$ cat config.mk
export PLATFORM = ihp-sg13g2
export DESIGN_NAME = calc_operand_entry_flat
export DESIGN_NICKNAME = d
export VERILOG_FILES = /design/src/rtl/calc_operand_entry_if.sv /design/src/rtl/calc_operand_entry.sv /design/src/flat_wrapper.sv
export SDC_FILE = /design/constraint.sdc
export NUM_CORES = 1
export LEC_CHECK = 0
export ABC_CLOCK_PERIOD_IN_PS = 2860
export BUFFER_PORTS_ARGS = -buffer_cell sg13g2_buf_4
export CAP_MARGIN = 20
export CORE_ASPECT_RATIO = 2
export CORE_MARGIN = 20
export CORE_UTILIZATION = 35
export DETAILED_ROUTE_END_ITERATION = 10
export SLEW_MARGIN = 20
export SYNTH_ARGS = -nofsm -noshare
export SYNTH_HDL_FRONTEND = slang
export SYNTH_SLANG_ARGS = --single-unit
$ cat constraint.sdc
create_clock -name i_clk -period 2.86 [get_ports i_clk]
set_input_delay 0.572 -clock i_clk [delete_from_list [all_inputs] [get_ports i_clk]]
set_output_delay 0.572 -clock i_clk [all_outputs]
set_load 0.05 [all_outputs]
$ cat src/rtl/calc_operand_entry_if.sv
// Button and operand bus between the operand entry controller and its
// surroundings: raw push-buttons in, registered operands/mode/phase out.
interface calc_operand_entry_if;
   logic       i_btnUp;
   logic       i_btnDown;
   logic       i_btnOp;
   logic       i_btnEnter;
   logic [3:0] o_a;
   logic [3:0] o_b;
   logic       o_mode;
   logic [1:0] o_phase;
   logic       o_resultValid;

   // Stimulus/consumer side: drives the buttons, observes the operands
   modport master (
      output i_btnUp, i_btnDown, i_btnOp, i_btnEnter,
      input  o_a, o_b, o_mode, o_phase, o_resultValid
   );

   // Controller side
   modport slave (
      input  i_btnUp, i_btnDown, i_btnOp, i_btnEnter,
      output o_a, o_b, o_mode, o_phase, o_resultValid
   );
endinterface

$ cat src/rtl/calc_operand_entry.sv
// Push-button operand entry controller for the 4-bit calculator.
// Four raw buttons are synchronised, debounced and edge-detected; the
// resulting one-cycle pulses step a three-phase entry FSM
// (enter A -> enter B -> show result). All outputs are flop outputs.
module calc_operand_entry #(
   parameter int unsigned DEBOUNCE_CYCLES = 100000
) (
   input logic                 i_clk,
   input logic                 i_reset,
   calc_operand_entry_if.slave bus
);

   localparam int unsigned CW = $clog2(DEBOUNCE_CYCLES);
   localparam logic [CW-1:0] CNT_LAST = CW'(DEBOUNCE_CYCLES - 1);

   localparam logic [1:0] ST_ENTER_A = 2'b00;
   localparam logic [1:0] ST_ENTER_B = 2'b01;
   localparam logic [1:0] ST_RESULT  = 2'b10;

   // Button vector order: 0 = up, 1 = down, 2 = op, 3 = enter
   localparam int unsigned BTN_UP    = 0;
   localparam int unsigned BTN_DOWN  = 1;
   localparam int unsigned BTN_OP    = 2;
   localparam int unsigned BTN_ENTER = 3;

   logic [3:0]    raw;
   logic [3:0]    sync1;
   logic [3:0]    sync2;
   logic [3:0]    db_level;
   logic [3:0]    db_prev;
   logic [3:0]    pulse;
   logic [CW-1:0] db_cnt [4];

   logic [3:0]    a_q;
   logic [3:0]    b_q;
   logic          mode_q;
   logic [1:0]    phase_q;
   logic          valid_q;

   logic          up_p;
   logic          down_p;
   logic          op_p;
   logic          enter_p;

   assign raw = {bus.i_btnEnter, bus.i_btnOp, bus.i_btnDown, bus.i_btnUp};

   // Two-flop synchroniser for every raw button
   always_ff @(posedge i_clk or posedge i_reset) begin
      if (i_reset) begin
         sync1 <= '0;
         sync2 <= '0;
      end else begin
         sync1 <= raw;
         sync2 <= sync1;
      end
   end

   // Debounce: level flips only after the synced input has disagreed with it
   // for DEBOUNCE_CYCLES consecutive cycles
   always_ff @(posedge i_clk or posedge i_reset) begin
      if (i_reset) begin
         db_level <= '0;
         for (int unsigned i = 0; i < 4; i++) begin
            db_cnt[i] <= '0;
         end
      end else begin
         for (int unsigned i = 0; i < 4; i++) begin
            if (sync2[i] == db_level[i]) begin
               db_cnt[i] <= '0;
            end else if (db_cnt[i] == CNT_LAST) begin
               db_level[i] <= sync2[i];
               db_cnt[i]   <= '0;
            end else begin
               db_cnt[i] <= db_cnt[i] + 1'b1;
            end
         end
      end
   end

   // Rising-edge detect on the debounced levels, registered pulse
   always_ff @(posedge i_clk or posedge i_reset) begin
      if (i_reset) begin
         db_prev <= '0;
         pulse   <= '0;
      end else begin
         db_prev <= db_level;
         pulse   <= db_level & ~db_prev;
      end
   end

   assign up_p    = pulse[BTN_UP];
   assign down_p  = pulse[BTN_DOWN];
   assign op_p    = pulse[BTN_OP];
   assign enter_p = pulse[BTN_ENTER];

   // Entry FSM: enter beats op beats up/down; lower-priority pulses are dropped
   always_ff @(posedge i_clk or posedge i_reset) begin
      if (i_reset) begin
         a_q     <= '0;
         b_q     <= '0;
         mode_q  <= 1'b0;
         phase_q <= ST_ENTER_A;
         valid_q <= 1'b0;
      end else begin
         case (phase_q)
            ST_ENTER_A: begin
               if (enter_p) begin
                  phase_q <= ST_ENTER_B;
               end else if (op_p) begin
                  mode_q <= ~mode_q;
               end else if (up_p && !down_p) begin
                  a_q <= a_q + 4'd1;
               end else if (down_p && !up_p) begin
                  a_q <= a_q - 4'd1;
               end
            end
            ST_ENTER_B: begin
               if (enter_p) begin
                  phase_q <= ST_RESULT;
                  valid_q <= 1'b1;
               end else if (op_p) begin
                  mode_q <= ~mode_q;
               end else if (up_p && !down_p) begin
                  b_q <= b_q + 4'd1;
               end else if (down_p && !up_p) begin
                  b_q <= b_q - 4'd1;
               end
            end
            ST_RESULT: begin
               if (enter_p) begin
                  a_q     <= '0;
                  b_q     <= '0;
                  mode_q  <= 1'b0;
                  valid_q <= 1'b0;
                  phase_q <= ST_ENTER_A;
               end
            end
            default: begin
               a_q     <= '0;
               b_q     <= '0;
               mode_q  <= 1'b0;
               valid_q <= 1'b0;
               phase_q <= ST_ENTER_A;
            end
         endcase
      end
   end

   assign bus.o_a           = a_q;
   assign bus.o_b           = b_q;
   assign bus.o_mode        = mode_q;
   assign bus.o_phase       = phase_q;
   assign bus.o_resultValid = valid_q;

endmodule

$ cat src/flat_wrapper.sv
// flat-port wrapper written by rule: the top's interface ports become plain ports
module calc_operand_entry_flat 
#(
   parameter int unsigned DEBOUNCE_CYCLES = 100000
)
  (i_clk, i_reset, bus_i_btnUp, bus_i_btnDown, bus_i_btnOp, bus_i_btnEnter, bus_o_a, bus_o_b, bus_o_mode, bus_o_phase, bus_o_resultValid);
  calc_operand_entry_if bus_i ();
  input logic i_clk;
  input logic i_reset;
  input wire logic [$bits(bus_i.i_btnUp)-1:0] bus_i_btnUp;
  input wire logic [$bits(bus_i.i_btnDown)-1:0] bus_i_btnDown;
  input wire logic [$bits(bus_i.i_btnOp)-1:0] bus_i_btnOp;
  input wire logic [$bits(bus_i.i_btnEnter)-1:0] bus_i_btnEnter;
  output wire logic [$bits(bus_i.o_a)-1:0] bus_o_a;
  output wire logic [$bits(bus_i.o_b)-1:0] bus_o_b;
  output wire logic [$bits(bus_i.o_mode)-1:0] bus_o_mode;
  output wire logic [$bits(bus_i.o_phase)-1:0] bus_o_phase;
  output wire logic [$bits(bus_i.o_resultValid)-1:0] bus_o_resultValid;
  assign bus_i.i_btnUp = bus_i_btnUp;
  assign bus_i.i_btnDown = bus_i_btnDown;
  assign bus_i.i_btnOp = bus_i_btnOp;
  assign bus_i.i_btnEnter = bus_i_btnEnter;
  assign bus_o_a = bus_i.o_a;
  assign bus_o_b = bus_i.o_b;
  assign bus_o_mode = bus_i.o_mode;
  assign bus_o_phase = bus_i.o_phase;
  assign bus_o_resultValid = bus_i.o_resultValid;
  calc_operand_entry #(.DEBOUNCE_CYCLES(DEBOUNCE_CYCLES)) u_core (.i_clk(i_clk), .i_reset(i_reset), .bus(bus_i));
endmodule
# == Yosys cells after proc, flatten, opt, wreduce, memory -nomap -nowiden ==
# Cells that the tools add are included.
# word_totals
latch_bits,0
mem_bits_ro,0
register_bits,100
memories,0
output_inout_bits,12
mem_bits_rw,0
wordCells,99
in_bits,6
# classes
mul,0
shifts,0
n_mux,29
bitwise,9
n_lt_le_gt_ge,0
n_div,0
reduce_logical,15
n_eq_ne,21
addsub,8
# ops
cell,count
17-bit 2-to-1 mux,8
17-bit by 1-bit adder with 17-bit output (second input constant),4
17-bit equality test (second input constant),4
4-bit 2-to-1 mux,9
4-bit case mux with 3 select lines,2
2-bit != test (second input constant),5
5-bit AND reduction,2
3-bit AND reduction,3
4-bit by 1-bit adder with 4-bit output (second input constant),2
2-bit by 1-bit != test with 1-bit output (second input constant),4
2-bit AND reduction,4
4-bit by 1-bit subtractor with 4-bit output (second input constant),2
1-bit NOT,7
2-bit 2-to-1 mux,3
3-bit by 1-bit != test with 1-bit output (second input constant),2
2-bit case mux with 3 select lines,1
4-bit AND,1
1-bit equality test,4
1-bit 2-to-1 mux,4
4-bit NOT,1
1-bit case mux with 3 select lines,1
2-bit by 1-bit equality test with 1-bit output (second input constant),1
2-bit equality test (second input constant),1
1-bit logical AND,2
other kinds (4),5

# == Depth between registers and ports, before layout ==
# Gate-level depths: netlist (run 1).
# depth
ltp_word,7
mapped_depth,7
ltp_nobuf,5

# == Worst setup path after synthesis (run 1) ==
# OpenSTA, ideal clock, no wires.
# synth_path
path_kind,reg2reg
from,register u_core.db_cnt[34] in the netlist's numbering
to,register u_core.db_cnt[47] in the netlist's numbering
setup_ns,0.122
path_stages_with_launch,6
synth_period_minus_slack_ns,1.110
path_buffers,0
t_arrival_ns,0.988
required_ns,2.738
path_slack_ns,1.750
cell_sequence,dfrbpq_1 > nand4_1 > nor3_2 > nand4_1 > xor2_1 > nor2_1
# synth_between
elab_chain_cells,3
elab_cells_between_ends,4
classes_between,1 x add/sub; 1 x eq/ne; 2 x mux
# synth_lines
item,line_no,source
"start, declared",calc_operand_entry.sv:32,logic [CW-1:0] db_cnt [4];
"start signal, assigned by index",calc_operand_entry.sv:74,db_cnt[i] <= db_cnt[i] + 1'b1;
17-bit by 1-bit adder with 17-bit output or 17-bit equality test (tied branches),"calc_operand_entry.sv:74, calc_operand_entry.sv:70",
17-bit 2-to-1 mux (*),calc_operand_entry.sv:70,end else if (db_cnt[i] == CNT_LAST) begin
17-bit 2-to-1 mux (*),calc_operand_entry.sv:68,if (sync2[i] == db_level[i]) begin
# Mark *: on every way between the ends. The rest lies on a longest branch, timed or not.
# A chain may end at the register's enable or synchronous reset.

# == Worst setup path in the final report (run 1) ==
# layout_path
from,register u_core.db_cnt[0] in the netlist's numbering
to,register u_core.db_cnt[15] in the netlist's numbering
# Same word-level chain as after synthesis.

==> results.md, run 1 <==
* RR Startpoint: u_core.db_cnt[0]
* Post-CTS Resized at 0
* Synth area leader: dfrbpq_1
* FF+latch count, synth at 100
* Initial Util at 36.0%
* Critical Setup Path Class: flip-flop to flip-flop
* Sw frac at 14.0%
* Setup TNS at 0 ns
* Hold Crit Class: flip-flop to flip-flop
* Fmax at 748 MHz
* CP max FO at 7
* Final HPWL DP at 9190 µm
* Reg power frac at 59.5%
* Family with the most delay on the worst path: simple AND/OR/NAND/NOR gates
* Max-Cap Viols at 0
* Routability-driven placement congestion ratio at 0.467
* Area after DPL at 0.00879 mm²
* Rows at 57
* Clk sinks at 100
* First-pass GRT wire length at 20000 µm
* Critical path data arrival time at 1.51 ns
* Endpoints failing hold at 0
* Post-route cell area at 0.00960 mm²
* Element type at the critical path end: flip-flop
* Part of the power in the clock network at 39.0%
* Power Density at 336 mW/mm²
* Post-CTS setup buffers at 0
* Cell-internal power at 2.77 mW
* Area grow syn2layout at 12.7%
* Initial DRC count at 173
* Worst-Margin Slew at 0.403 ns
* Io pins at 18
* Beginning of the critical path: u_core.db_cnt[0]
* Crit-path cells: nand4_1, nor3_2, nand4_1, xor2_1, nor2_1
* DRC at 0
* Tapcells at 0
* Final core occ at 40.5%
* Die Y at 261 µm
* Reg clk slew, reported paths at 0.03 ns
* Core footprint at 0.0237 mm²
* Drt wl/cell at 23.5 µm
* Later-pin clock latency in the skew report at 0.29 ns
* Worst path bufs/invs at 0
* Ys Warns at 1
* Root Driver: buf_8
* Share of the yosys chip area belonging to registers at 57.5%
* Leakage power at 931 nW
* Ys flop type: dfrbpq_1
* Die W at 150 µm
* Top post-synthesis cells by area: dfrbpq_1, nor2_1, xnor2_1
* Die ar. at 0.0392 mm²
* Total wire length at 12000 µm
* Antenna-violating nets left at 0
* N_diodes at 0
* Most frequent cell after synthesis: dfrbpq_1
* Gr ovfl total at 0
* Logic pwr share at 1.5%
* Synth cell types at 27
* Hold_ws at 0.195 ns
* Clock tree buffer depth at 2
* Fillcell total at 1438
* Number of hold buffers added after cts at 0
* Largest net degree at the start of global routing at 17
* Req. time, crit path at 3.03 ns
* Critical Path Max Stage Delay at 0.31 ns
* Hold Startpoint: u_core.sync1[0]
* Synthesized area at 0.00852 mm²
* Tcrit/Tclk final at 46.8%
* Net Switching at 453 µW
* TritonCTS clock tree: built
* Most frequent cells after synthesis: dfrbpq_1, nor2_1, xnor2_1
* Clock skew at 0.00486 ns
* Initial antenna violation count at 0
* Drt first pass iters at 4
* Final setup fails at 0
* Critical-path cell with the highest stage delay: nor3_2
* Crit path top cell by count: nand4_1
* I/O Buffers at 17
* Number of CTS-inserted buffers at 17
* Syn_area_per_cell at 18.4 µm²
* Tot GR Track Use at 4.52%
* Mapped Cells at 463
* Nets at 508
* Max VDD drop at 0.0114 V
* Max-slew headroom at 83.9%
* CTS H-tree lvls at 4
* CP Launch Type: flip-flop
* Via count at 3166
* Share of the synthesized area in the top cell type at 57.5%
* RSZ-0062 raised after global routing: no
* Max-slew violation count at 0
* Vias in the first global route at 3224
* Max-fanout violation count at 1
* Crit path time final at 1.34 ns
* Syn Nets at 469
* Internal reg-to-reg setup slack at 1.52 ns
* Status: finished, violations left
* Share of layout cells above drive strength 1 at 7.62%
* Failing checks: fanout limit
* DR vias/cell at 6.18
==> power groups by stage <==
stage               Clock (mW)  Combinational [mW]  Sequential [mW]
floorplan                    0              0.0336             1.94
global placement             0              0.0472             1.94
detailed placement           0              0.0488             1.94
CTS                       1.29              0.0492             1.92
global route              1.33              0.0544             1.92
finish                    1.26              0.0479             1.92
==> layout by cell type, fill, tap and decap left out, types with 14 or more instances in the layout <==
cell      instances
buf_1            23
inv_1            28
buf_4            17
and2_1           14
nor2_1           82
xnor2_1          35
nand4_1          14
nand2_1          26
dfrbpq_1        100
buf_16           16
nand3_1          22
xor2_1           34
==> metrics by stage <==
| step | total power, mW | instances | setup WS (ns) |
|---|---|---|---|
| after floorplan | 1.97 | 463 | 0.358 |
| after global placement | 1.98 | 483 | 1.27 |
| after detailed placement | 1.99 | 483 | 1.23 |
| after CTS | 3.26 | 512 | 1.49 |
| after global routing | 3.31 | 512 | 1.37 |
| final | 3.23 | 512 | 1.52 |
==> layout make-up <==
class | count | area [µm²] | area share [%]
multi-input combinational | 325 | 3370 | 35.1
timing repair buffer | 42 | 432 | 4.50
inverter | 16 | 87.1 | 0.907
sequential | 100 | 4900 | 51.0
clock buffer | 17 | 749 | 7.81
clock inverter | 12 | 65.3 | 0.680
==> state kept, by name, summed over array words and instances, names as in the netlist <==
register,count
u_core.bus.o_resultValid,1
u_core.bus.o_phase,2
u_core.bus.o_mode,1
u_core.bus.o_a,4
u_core.db_level,4
u_core.sync1,4
u_core.db_prev,4
u_core.bus.o_b,4
u_core.pulse,4
u_core.sync2,4
u_core.db_cnt,68
==> kinds of logic (layout without fill, tap and decap cells) <==
logic type      count (synthesis)  after routing  share of synthesized area [%]
compound gates                 27             27                           3.11
xor+xnor                       69             69                           11.8
buf+inv                        38             87                           2.96
flops                         100            100                           57.5
mux                             7              7                           1.49
simple gates                  222            222                           23.2
==> worst paths after layout <==
check / to / depth (start not counted)
worst max-delay path: u_core.db_cnt[15] / 5
worst min-delay path: u_core.sync2[0] / 0
min in group asynchronous: u_core.sync2[2] / 2
max in group asynchronous: u_core.db_cnt[38] / 5
worst max register to register: u_core.db_cnt[15] / 5
worst min register to register: u_core.sync2[0] / 0
==> per-layer routing <==
layer   wire (µm)  track usage, %
Metal5          0               0
Metal4        472          0.0913
Metal3       4470            5.84
Metal2       7110            12.8
No activity file was read; power rests on OpenSTA's default activity.
==> inputs of run 2 (changes only) <==
- ABC_AREA: default -> 1
- ABC_CLOCK_PERIOD_IN_PS: 2860 -> 1200
- clock period: 2.86 -> 1.2 ns (I/O delays scaled with it)
==> run 2 against run 1 <==
  * The run ends with fanout limit, setup timing unresolved
  * Clock power grew 140%
  * Register-to-register slack lost 1.6 ns
  * Critical path depth is 4 higher
  * Hold slack got worse by 0.16 ns
  * Core utilization rose by 5.0 points
  * First-iteration DRC count up 38%
  * Worst setup slack got worse by 1.6 ns
  * Die area down 4.0%
  * Total power is 140% higher
  * Fmax up 2.7%
  * Combinational power grew to 3.2 times the previous value
==> results.md, run 2 <==
* Status: finished, violations left (unchanged)
* Failing checks: fanout limit, setup timing (was fanout limit)
* Post-Place Cells at 565 (was 483)
* Rows at 56 (was 57)
* Element type at the critical path end: flip-flop (unchanged)
* Die ar. at 0.0376 mm² (was 0.0392 mm²)
* Clk sinks at 100 (unchanged)
* Endpoints failing hold at 0 (unchanged)
* Syn_area_per_cell at 16.9 µm² (was 18.4 µm²)
* Critical Setup Path Class: flip-flop to flip-flop (unchanged)
* CP Launch Type: flip-flop (unchanged)
* Critical-path cell with the highest stage delay: nor3_2 (unchanged)
* Largest net degree at the start of global routing at 17 (unchanged)
* Clock skew at 0.00438 ns (was 0.00486 ns)
* Max VDD drop at 0.0101 V (was 0.0114 V)
* Clock tree buffer depth at 2 (unchanged)
* Crit path time final at 1.30 ns (was 1.34 ns)
* Share of layout cells above drive strength 1 at 25.1% (was 7.62%)
* Max reg flops at 68 (unchanged)
* Total wire length at 13600 µm (was 12000 µm)
* Req. time, crit path at 1.38 ns (was 3.03 ns)
* Fmax at 767 MHz (was 748 MHz)
* Initial Util at 35.7% (was 36.0%)
* FF+latch count, synth at 100 (unchanged)
* Drt first pass iters at 4 (unchanged)
* Die Y at 255 µm (was 261 µm)
* CTS H-tree lvls at 4 (unchanged)
* Tcrit/Tclk final at 109% (was 46.8%)
* Area grow syn2layout at 27.6% (was 12.7%)
* Mapped Cells at 479 (was 463)
* Number of CTS-inserted buffers at 17 (unchanged)
* Gr ovfl total at 0 (unchanged)
* Max-slew headroom at 90.9% (was 83.9%)
* Ys Warns at 1 (unchanged)
* Io pins at 18 (unchanged)
* DRC at 0 (unchanged)
* Routability-driven placement congestion ratio at 0.484 (was 0.467)
* Top post-synthesis cells by area: dfrbpq_1, nor2_1, nor3_1 (was dfrbpq_1, nor2_1, xnor2_1)
* Tapcells at 0 (unchanged)
* Share of the synthesized area in the top cell type at 60.6% (was 57.5%)
* CP max FO at 4 (was 7)
* Power Density at 748 mW/mm² (was 336 mW/mm²)
* Leading cell type in the layout, fill and taps excluded: dfrbpq_1 (unchanged)
* Vias in the first global route at 3516 (was 3224)
* Most frequent cell after synthesis: dfrbpq_1 (unchanged)
* Mux cell area share after synthesis at 0.897% (was 1.49%)
* Hold Crit Class: input port to flip-flop (was flip-flop to flip-flop)
* Drt wl/cell at 21.4 µm (was 23.5 µm)
* Family with the most delay on the worst path: simple AND/OR/NAND/NOR gates (unchanged)
* Most frequent cells in the layout: dfrbpq_1, buf_1, inv_1 (was dfrbpq_1, nor2_1, xnor2_1)
* Ys flop type: dfrbpq_1 (unchanged)
* XOR/XNOR Fraction of Synth Area at 1.61% (was 11.8%)
* Crit-path cells: inv_1, nor3_2, nand4_1, nor3_2, nand4_1, nor3_2, nand2_2, nand2b_2, nor2b_2 (was nand4_1, nor3_2, nand4_1, xor2_1, nor2_1)
* Pwr Total at 7.73 mW (was 3.23 mW)
* Final HPWL DP at 9420 µm (was 9190 µm)
* Worst setup margin at -0.103 ns (was 1.52 ns)
* Crit path top cell by count: nor3_2 (was nand4_1)
* Core footprint at 0.0227 mm² (was 0.0237 mm²)
* Synth area leader: dfrbpq_1 (unchanged)
* Fillcell total at 1355 (was 1438)
* DR vias/cell at 5.75 (was 6.18)
* Max-Cap Viols at 0 (unchanged)
* Combinational family with the most area after synthesis: simple AND/OR/NAND/NOR gates (unchanged)
* Post-route cell area at 0.0103 mm² (was 0.00960 mm²)
* RSZ-0062 raised after global routing: yes (was no)
* Max-slew violation count at 0 (unchanged)
* Nets at 630 (was 508)
* Syn Nets at 485 (was 469)
* I/O Buffers at 17 (unchanged)
* Post-synthesis compound-gate area fraction at 3.03% (was 3.11%)
* Max-fanout violation count at 1 (unchanged)
* Most frequent cells after synthesis: dfrbpq_1, nor2_1, inv_1 (was dfrbpq_1, nor2_1, xnor2_1)
* Root Driver: buf_8 (unchanged)
* Antenna-violating nets left at 0 (unchanged)
* Critical path data arrival time at 1.48 ns (was 1.51 ns)
* Via count at 3644 (was 3166)
* Leakage power at 827 nW (was 931 nW)
* Die W at 148 µm (was 150 µm)
* Area after DPL at 0.00887 mm² (was 0.00879 mm²)
* Critical Path Max Stage Delay at 0.19 ns (was 0.31 ns)
* Tot GR Track Use at 4.97% (was 4.52%)
* Synth cell types at 23 (was 27)
* Initial DRC count at 239 (was 173)
* Post-route non-filler standard cell count at 634 (was 512)
* Final setup fails at 20 (was 0)
* Most flops, register: u_core.db_cnt (unchanged)
* First-pass GRT wire length at 21400 µm (was 20000 µm)
* Share of the yosys chip area belonging to registers at 60.6% (was 57.5%)
* Worst-Margin Slew at 0.227 ns (was 0.403 ns)
* Reg clk slew, reported paths at 0.03 ns (about the same)
* TritonCTS clock tree: built (unchanged)
* N_diodes at 0 (unchanged)
* Worst path bufs/invs at 1 (was 0)
* Simple-gate share of the synthesized area at 28.3% (was 23.2%)
* Later-pin clock latency in the skew report at 0.30 ns (was 0.29 ns)
* Initial antenna violation count at 0 (unchanged)
* Synthesized area at 0.00809 mm² (was 0.00852 mm²)
## run 2: cell count changes after synthesis, moves of 6 or more
cell     delta
and2_1     -12
and4_1      -6
buf_1      -14
inv_1      +60
nand2_1    +11
nand2_2     +7
nand3_1    -15
nor2b_1     +6
nor3_1     +49
nor3_2      +9
o21ai_1     +9
xnor2_1    -31
xor2_1     -29
## run 2: routing by layer
metal | routed length [µm] | share of wire, % | global-route usage, %
Metal2 | 8530 | 63 | 14.9
Metal3 | 4430 | 33 | 5.95
Metal4 | 616 | 4.5 | 0.0974
Metal5 | 0 | 0 | 0
## run 2: cell type report
cell class | count | area (µm²) | area share [%]
flip-flops and latches | 100 | 4920 | 47.6
clock buffers | 17 | 749 | 7.26
repair buffers | 131 | 1160 | 11.3
multi-input cells | 298 | 2980 | 28.8
inverters | 76 | 450 | 4.36
clock inverters | 12 | 65.3 | 0.633
## run 2: power breakdown
| part | internal (mW) | total, mW | switching (mW) |
|---|---|---|---|
| sequential | 4.55 | 4.56 | 0.0136 |
| clock | 2.02 | 3.01 | 0.986 |
| combinational | 0.0532 | 0.152 | 0.0988 |
| total | 6.63 | 7.73 | 1.10 |
## run 2: logic make-up after synthesis
group,count (synthesis)
AND/OR/NAND/NOR,258
flip-flops,100
buffers and inverters,81
AO/OA/AOI/OAI,27
XOR/XNOR,9
multiplexers,4
## run 2: stage by stage
step           TNS [ns]  setup WS, ns  utilization [%]  hold WS (ns)
2_1_floorplan    -0.685        -0.113                -         0.184
3_3_place_gp    -0.0542       -0.0437             39.2         0.184
3_5_place_dp     -0.766       -0.0822             39.2         0.184
4_1_cts          -0.425       -0.0900             43.7       0.00769
5_1_grt           -3.68        -0.226             45.6       0.00982
6_report         -0.972        -0.103             45.6        0.0330
## run 2: final timing paths
check	to	startpoint	cells after the start	slack (ns)
max	u_core.db_cnt[16]	u_core.db_cnt[3]	9	-0.10
min	u_core.sync1[2]	bus_i_btnOp	1	0.03
max reg2reg	u_core.db_cnt[16]	u_core.db_cnt[3]	9	-0.10
min reg2reg	u_core.sync2[3]	u_core.sync1[3]	0	0.19
max in group asynchronous	u_core.db_cnt[36]	i_reset	4	0.64
min in group asynchronous	u_core.bus.o_mode	i_reset	3	0.27
## run 2: worst reg2reg max path, delay by kind of cell, from the launching register on
kind | cells | stage delay (ns)
flip-flops | 1 | 0.18
buffers and inverters | 1 | 0.04
AND/OR/NAND/NOR | 8 | 0.97
## run 2: timing repair
| item | CTS | global route |
|---|---|---|
| hold buffers | 0 | 1 |
| pin swaps | 7 | 20 |
| setup endpoints to repair | 25 | 38 |
| setup buffers | 18 | 27 |
| endpoints found under the hold margin | 0 | 1 |
| gates resized for setup | 26 | 64 |
| cloned | 0 | 0 |
==> inputs of run 3 (changes only) <==
- ABC_CLOCK_PERIOD_IN_PS: 1200 -> 1100
- clock period: 1.2 -> 1.1 ns (I/O delays scaled with it)
==> run 3 against run 2 <==
  * The run still ends with fanout limit, setup timing unresolved
  * Count of clock-buffer cells in the layout up 3
  * Clock skew up 0.0014 ns
  * Flip-flop and latch count unchanged
  * Critical endpoint is now u_core.db_cnt[15]
  * Highest routed layer unchanged
==> results.md, run 3 (synthesis results as in run 2) <==
* Status: finished, violations left (unchanged)
* Failing checks: fanout limit, setup timing (unchanged)
* Critical path data arrival time at 1.51 ns (was 1.48 ns)
* Final HPWL DP at 9620 µm (was 9420 µm)
* Critical Path Max Stage Delay at 0.19 ns (about the same)
* Drt wl/cell at 19.7 µm (was 21.4 µm)
* Clk sinks at 100 (unchanged)
* Worst path bufs/invs at 1 (unchanged)
* DRC at 0 (unchanged)
* Area occupied by multi-input gates at 0.00297 mm² (was 0.00298 mm²)
* Clock skew at 0.00576 ns (was 0.00438 ns)
* Max-slew violation count at 0 (unchanged)
* Initial DRC count at 130 (was 239)
* RR Startpoint: u_core.db_cnt[1] (was u_core.db_cnt[3])
* First-pass GRT wire length at 21600 µm (was 21400 µm)
* Rows at 56 (unchanged)
* Critical Setup Path Class: flip-flop to flip-flop (unchanged)
* Routability-driven placement congestion ratio at 0.490 (was 0.484)
* Antenna-violating nets left at 0 (unchanged)
* Crit path depth at 9 (unchanged)
* Final setup fails at 32 (was 20)
* DR vias/cell at 5.45 (was 5.75)
* Via count at 3665 (was 3644)
* Max reg flops at 68 (unchanged)
* Leading cell type in the layout, fill and taps excluded: buf_1 (was dfrbpq_1)
* Die W at 148 µm (unchanged)
* Total wire length at 13200 µm (was 13600 µm)
* Storage element area at 0.00492 mm² (about the same)
* Worst-Margin Slew at 0.221 ns (was 0.227 ns)
* Most frequent cells in the layout: buf_1, dfrbpq_1, inv_1, nor2_1, nor3_1 (was dfrbpq_1, buf_1, inv_1)
* Max-fanout violation count at 1 (unchanged)
* Die ar. at 0.0376 mm² (unchanged)
* Internal reg-to-reg setup slack at -0.24 ns (was -0.10 ns)
* Later-pin clock latency in the skew report at 0.30 ns (about the same)
* Routed length on Metal4 at 220 µm (was 616 µm)
* Most flops, register: u_core.db_cnt (unchanged)
* CP max FO at 4 (unchanged)
* CTS H-tree lvls at 4 (unchanged)
* Largest net degree at the start of global routing at 17 (unchanged)
* Die Y at 255 µm (unchanged)
* Fmax at 748 MHz (was 767 MHz)
* Crit path top cell by count: nor3_2 (unchanged)
* N_diodes at 0 (unchanged)
* Family with the most delay on the worst path: simple AND/OR/NAND/NOR gates (unchanged)
* Drt first pass iters at 4 (unchanged)
* Vias in the first global route at 3615 (was 3516)
* Critical-path cell with the highest stage delay: dfrbpq_2 (was nor3_2)
* TritonCTS clock tree: built (unchanged)
* Reg2Reg Depth at 9 (unchanged)
* Pre-CTS setup slack at -0.178 ns (was -0.0822 ns)
* Metal3 wire len at 4470 µm (was 4430 µm)
* Element type at the critical path end: flip-flop (unchanged)
* Share of layout cells above drive strength 1 at 24.1% (was 25.1%)
* Area after DPL at 0.00923 mm² (was 0.00887 mm²)
* Initial Util at 35.7% (unchanged)
* Hold Crit Class: input port to async pin (was input port to flip-flop)
* Worst R2R End: u_core.db_cnt[15] (was u_core.db_cnt[16])
* Initial antenna violation count at 0 (unchanged)
* Gr ovfl total at 0 (unchanged)
* Number of CTS-inserted buffers at 17 (unchanged)
* Max-Cap Viols at 0 (unchanged)
* Core footprint at 0.0227 mm² (unchanged)
* Fillcell total at 1328 (was 1355)
* Post-route cell area at 0.0106 mm² (was 0.0103 mm²)
* Crit path time final at 1.34 ns (was 1.30 ns)
* Tot GR Track Use at 4.98% (was 4.97%)
* Area grow syn2layout at 31.6% (was 27.6%)
* Setup TNS at -4.02 ns (was -0.972 ns)
* Tcrit/Tclk final at 122% (was 109%)
* Req. time, crit path at 1.27 ns (was 1.38 ns)
* Root Driver: buf_8 (unchanged)
* Beginning of the critical path: u_core.db_cnt[1] (was u_core.db_cnt[3])
* Crit-path cells: nand2_2, nor3_2, nand4_1, nor3_2, nand4_1, nor3_2, buf_1, o21ai_1, nor2b_1 (was inv_1, nor3_2, nand4_1, nor3_2, nand4_1, nor3_2, nand2_2, nand2b_2, nor2b_2)
* Power Density at 797 mW/mm² (was 748 mW/mm²)
* Worst setup path endpoint: u_core.db_cnt[15] (was u_core.db_cnt[16])
* Endpoints failing hold at 0 (unchanged)
* Worst setup margin at -0.238 ns (was -0.103 ns)
* CP Launch Type: flip-flop (unchanged)
* Leakage power at 811 nW (was 827 nW)
* Tapcells at 0 (unchanged)
* Reg clk slew, reported paths at 0.03 ns (about the same)
* I/O Buffers at 17 (unchanged)
* Metal2 Wirelength at 8540 µm (was 8530 µm)
* Io pins at 18 (unchanged)
* Max-slew headroom at 91.2% (was 90.9%)
* RSZ-0062 raised after global routing: yes (unchanged)
* Clock tree buffer depth at 2 (unchanged)
* Nets at 665 (was 630)
* Max VDD drop at 0.00795 V (was 0.0101 V)
-- run 3: worst min-delay path by stage --
stage                               start                 to  slack, ns  cells past startpoint
after detailed placement  u_core.sync1[2]    u_core.sync2[2]       0.19                      0
after global placement    u_core.sync1[3]    u_core.sync2[3]       0.18                      0
after global routing              i_reset  u_core.db_cnt[14]       0.14                      2
after floorplan           u_core.sync1[0]    u_core.sync2[0]       0.18                      0
after CTS                  bus_i_btnEnter    u_core.sync1[3]      0.003                      1
final                             i_reset  u_core.db_cnt[14]       0.16                      2
-- run 3: power breakdown --
| part | internal (mW) | switching, mW | total (mW) |
|---|---|---|---|
| registers | 4.96 | 0.0144 | 4.98 |
| logic | 0.0764 | 0.113 | 0.189 |
| clock network | 2.24 | 1.07 | 3.31 |
| total | 7.28 | 1.20 | 8.48 |
-- run 3: cell type report --
| cell class | count | area share [%] |
|---|---|---|
| clock inverter | 12 | 0.614 |
| sequential | 100 | 46.2 |
| timing repair buffer | 166 | 13.9 |
| inverter | 76 | 4.19 |
| multi-input combinational | 298 | 27.9 |
| clock buffer | 20 | 7.25 |
-- run 3: what timing repair did --
action,4_1_cts,5_1_grt
hold endpoints to repair,1,3
hold buffers,1,3
setup buffers,20,22
gates resized for setup,32,56
endpoints found under the setup margin,34,47
pin swaps,8,21
-- run 3: worst reg2reg max path: cells and delay by family (launching register included) --
kind | cells | stage delay (ns)
compound gates | 1 | 0.06
buf+inv | 1 | 0.11
flops | 1 | 0.19
simple gates | 7 | 0.85
-- run 3: routing by layer --
metal / global-route usage, % / up-vias / part of all wire, %
Metal1: - / 2007 / -
Metal2: 14.6 / 1605 / 65
Metal3: 6.29 / 53 / 34
Metal4: 0.0365 / 0 / 1.7
Metal5: 0 / - / 0
-- run 3: through the flow --
stage               total power, mW  hold slack [ns]  std cells  util, %
global placement               5.18            0.184        608     40.7
global route                   8.70            0.141        672     47.0
finish                         8.48            0.162        672     47.0
CTS                            8.54          0.00259        661     45.6
detailed placement             5.19            0.185        608     40.7
floorplan                      5.10            0.184        479        -
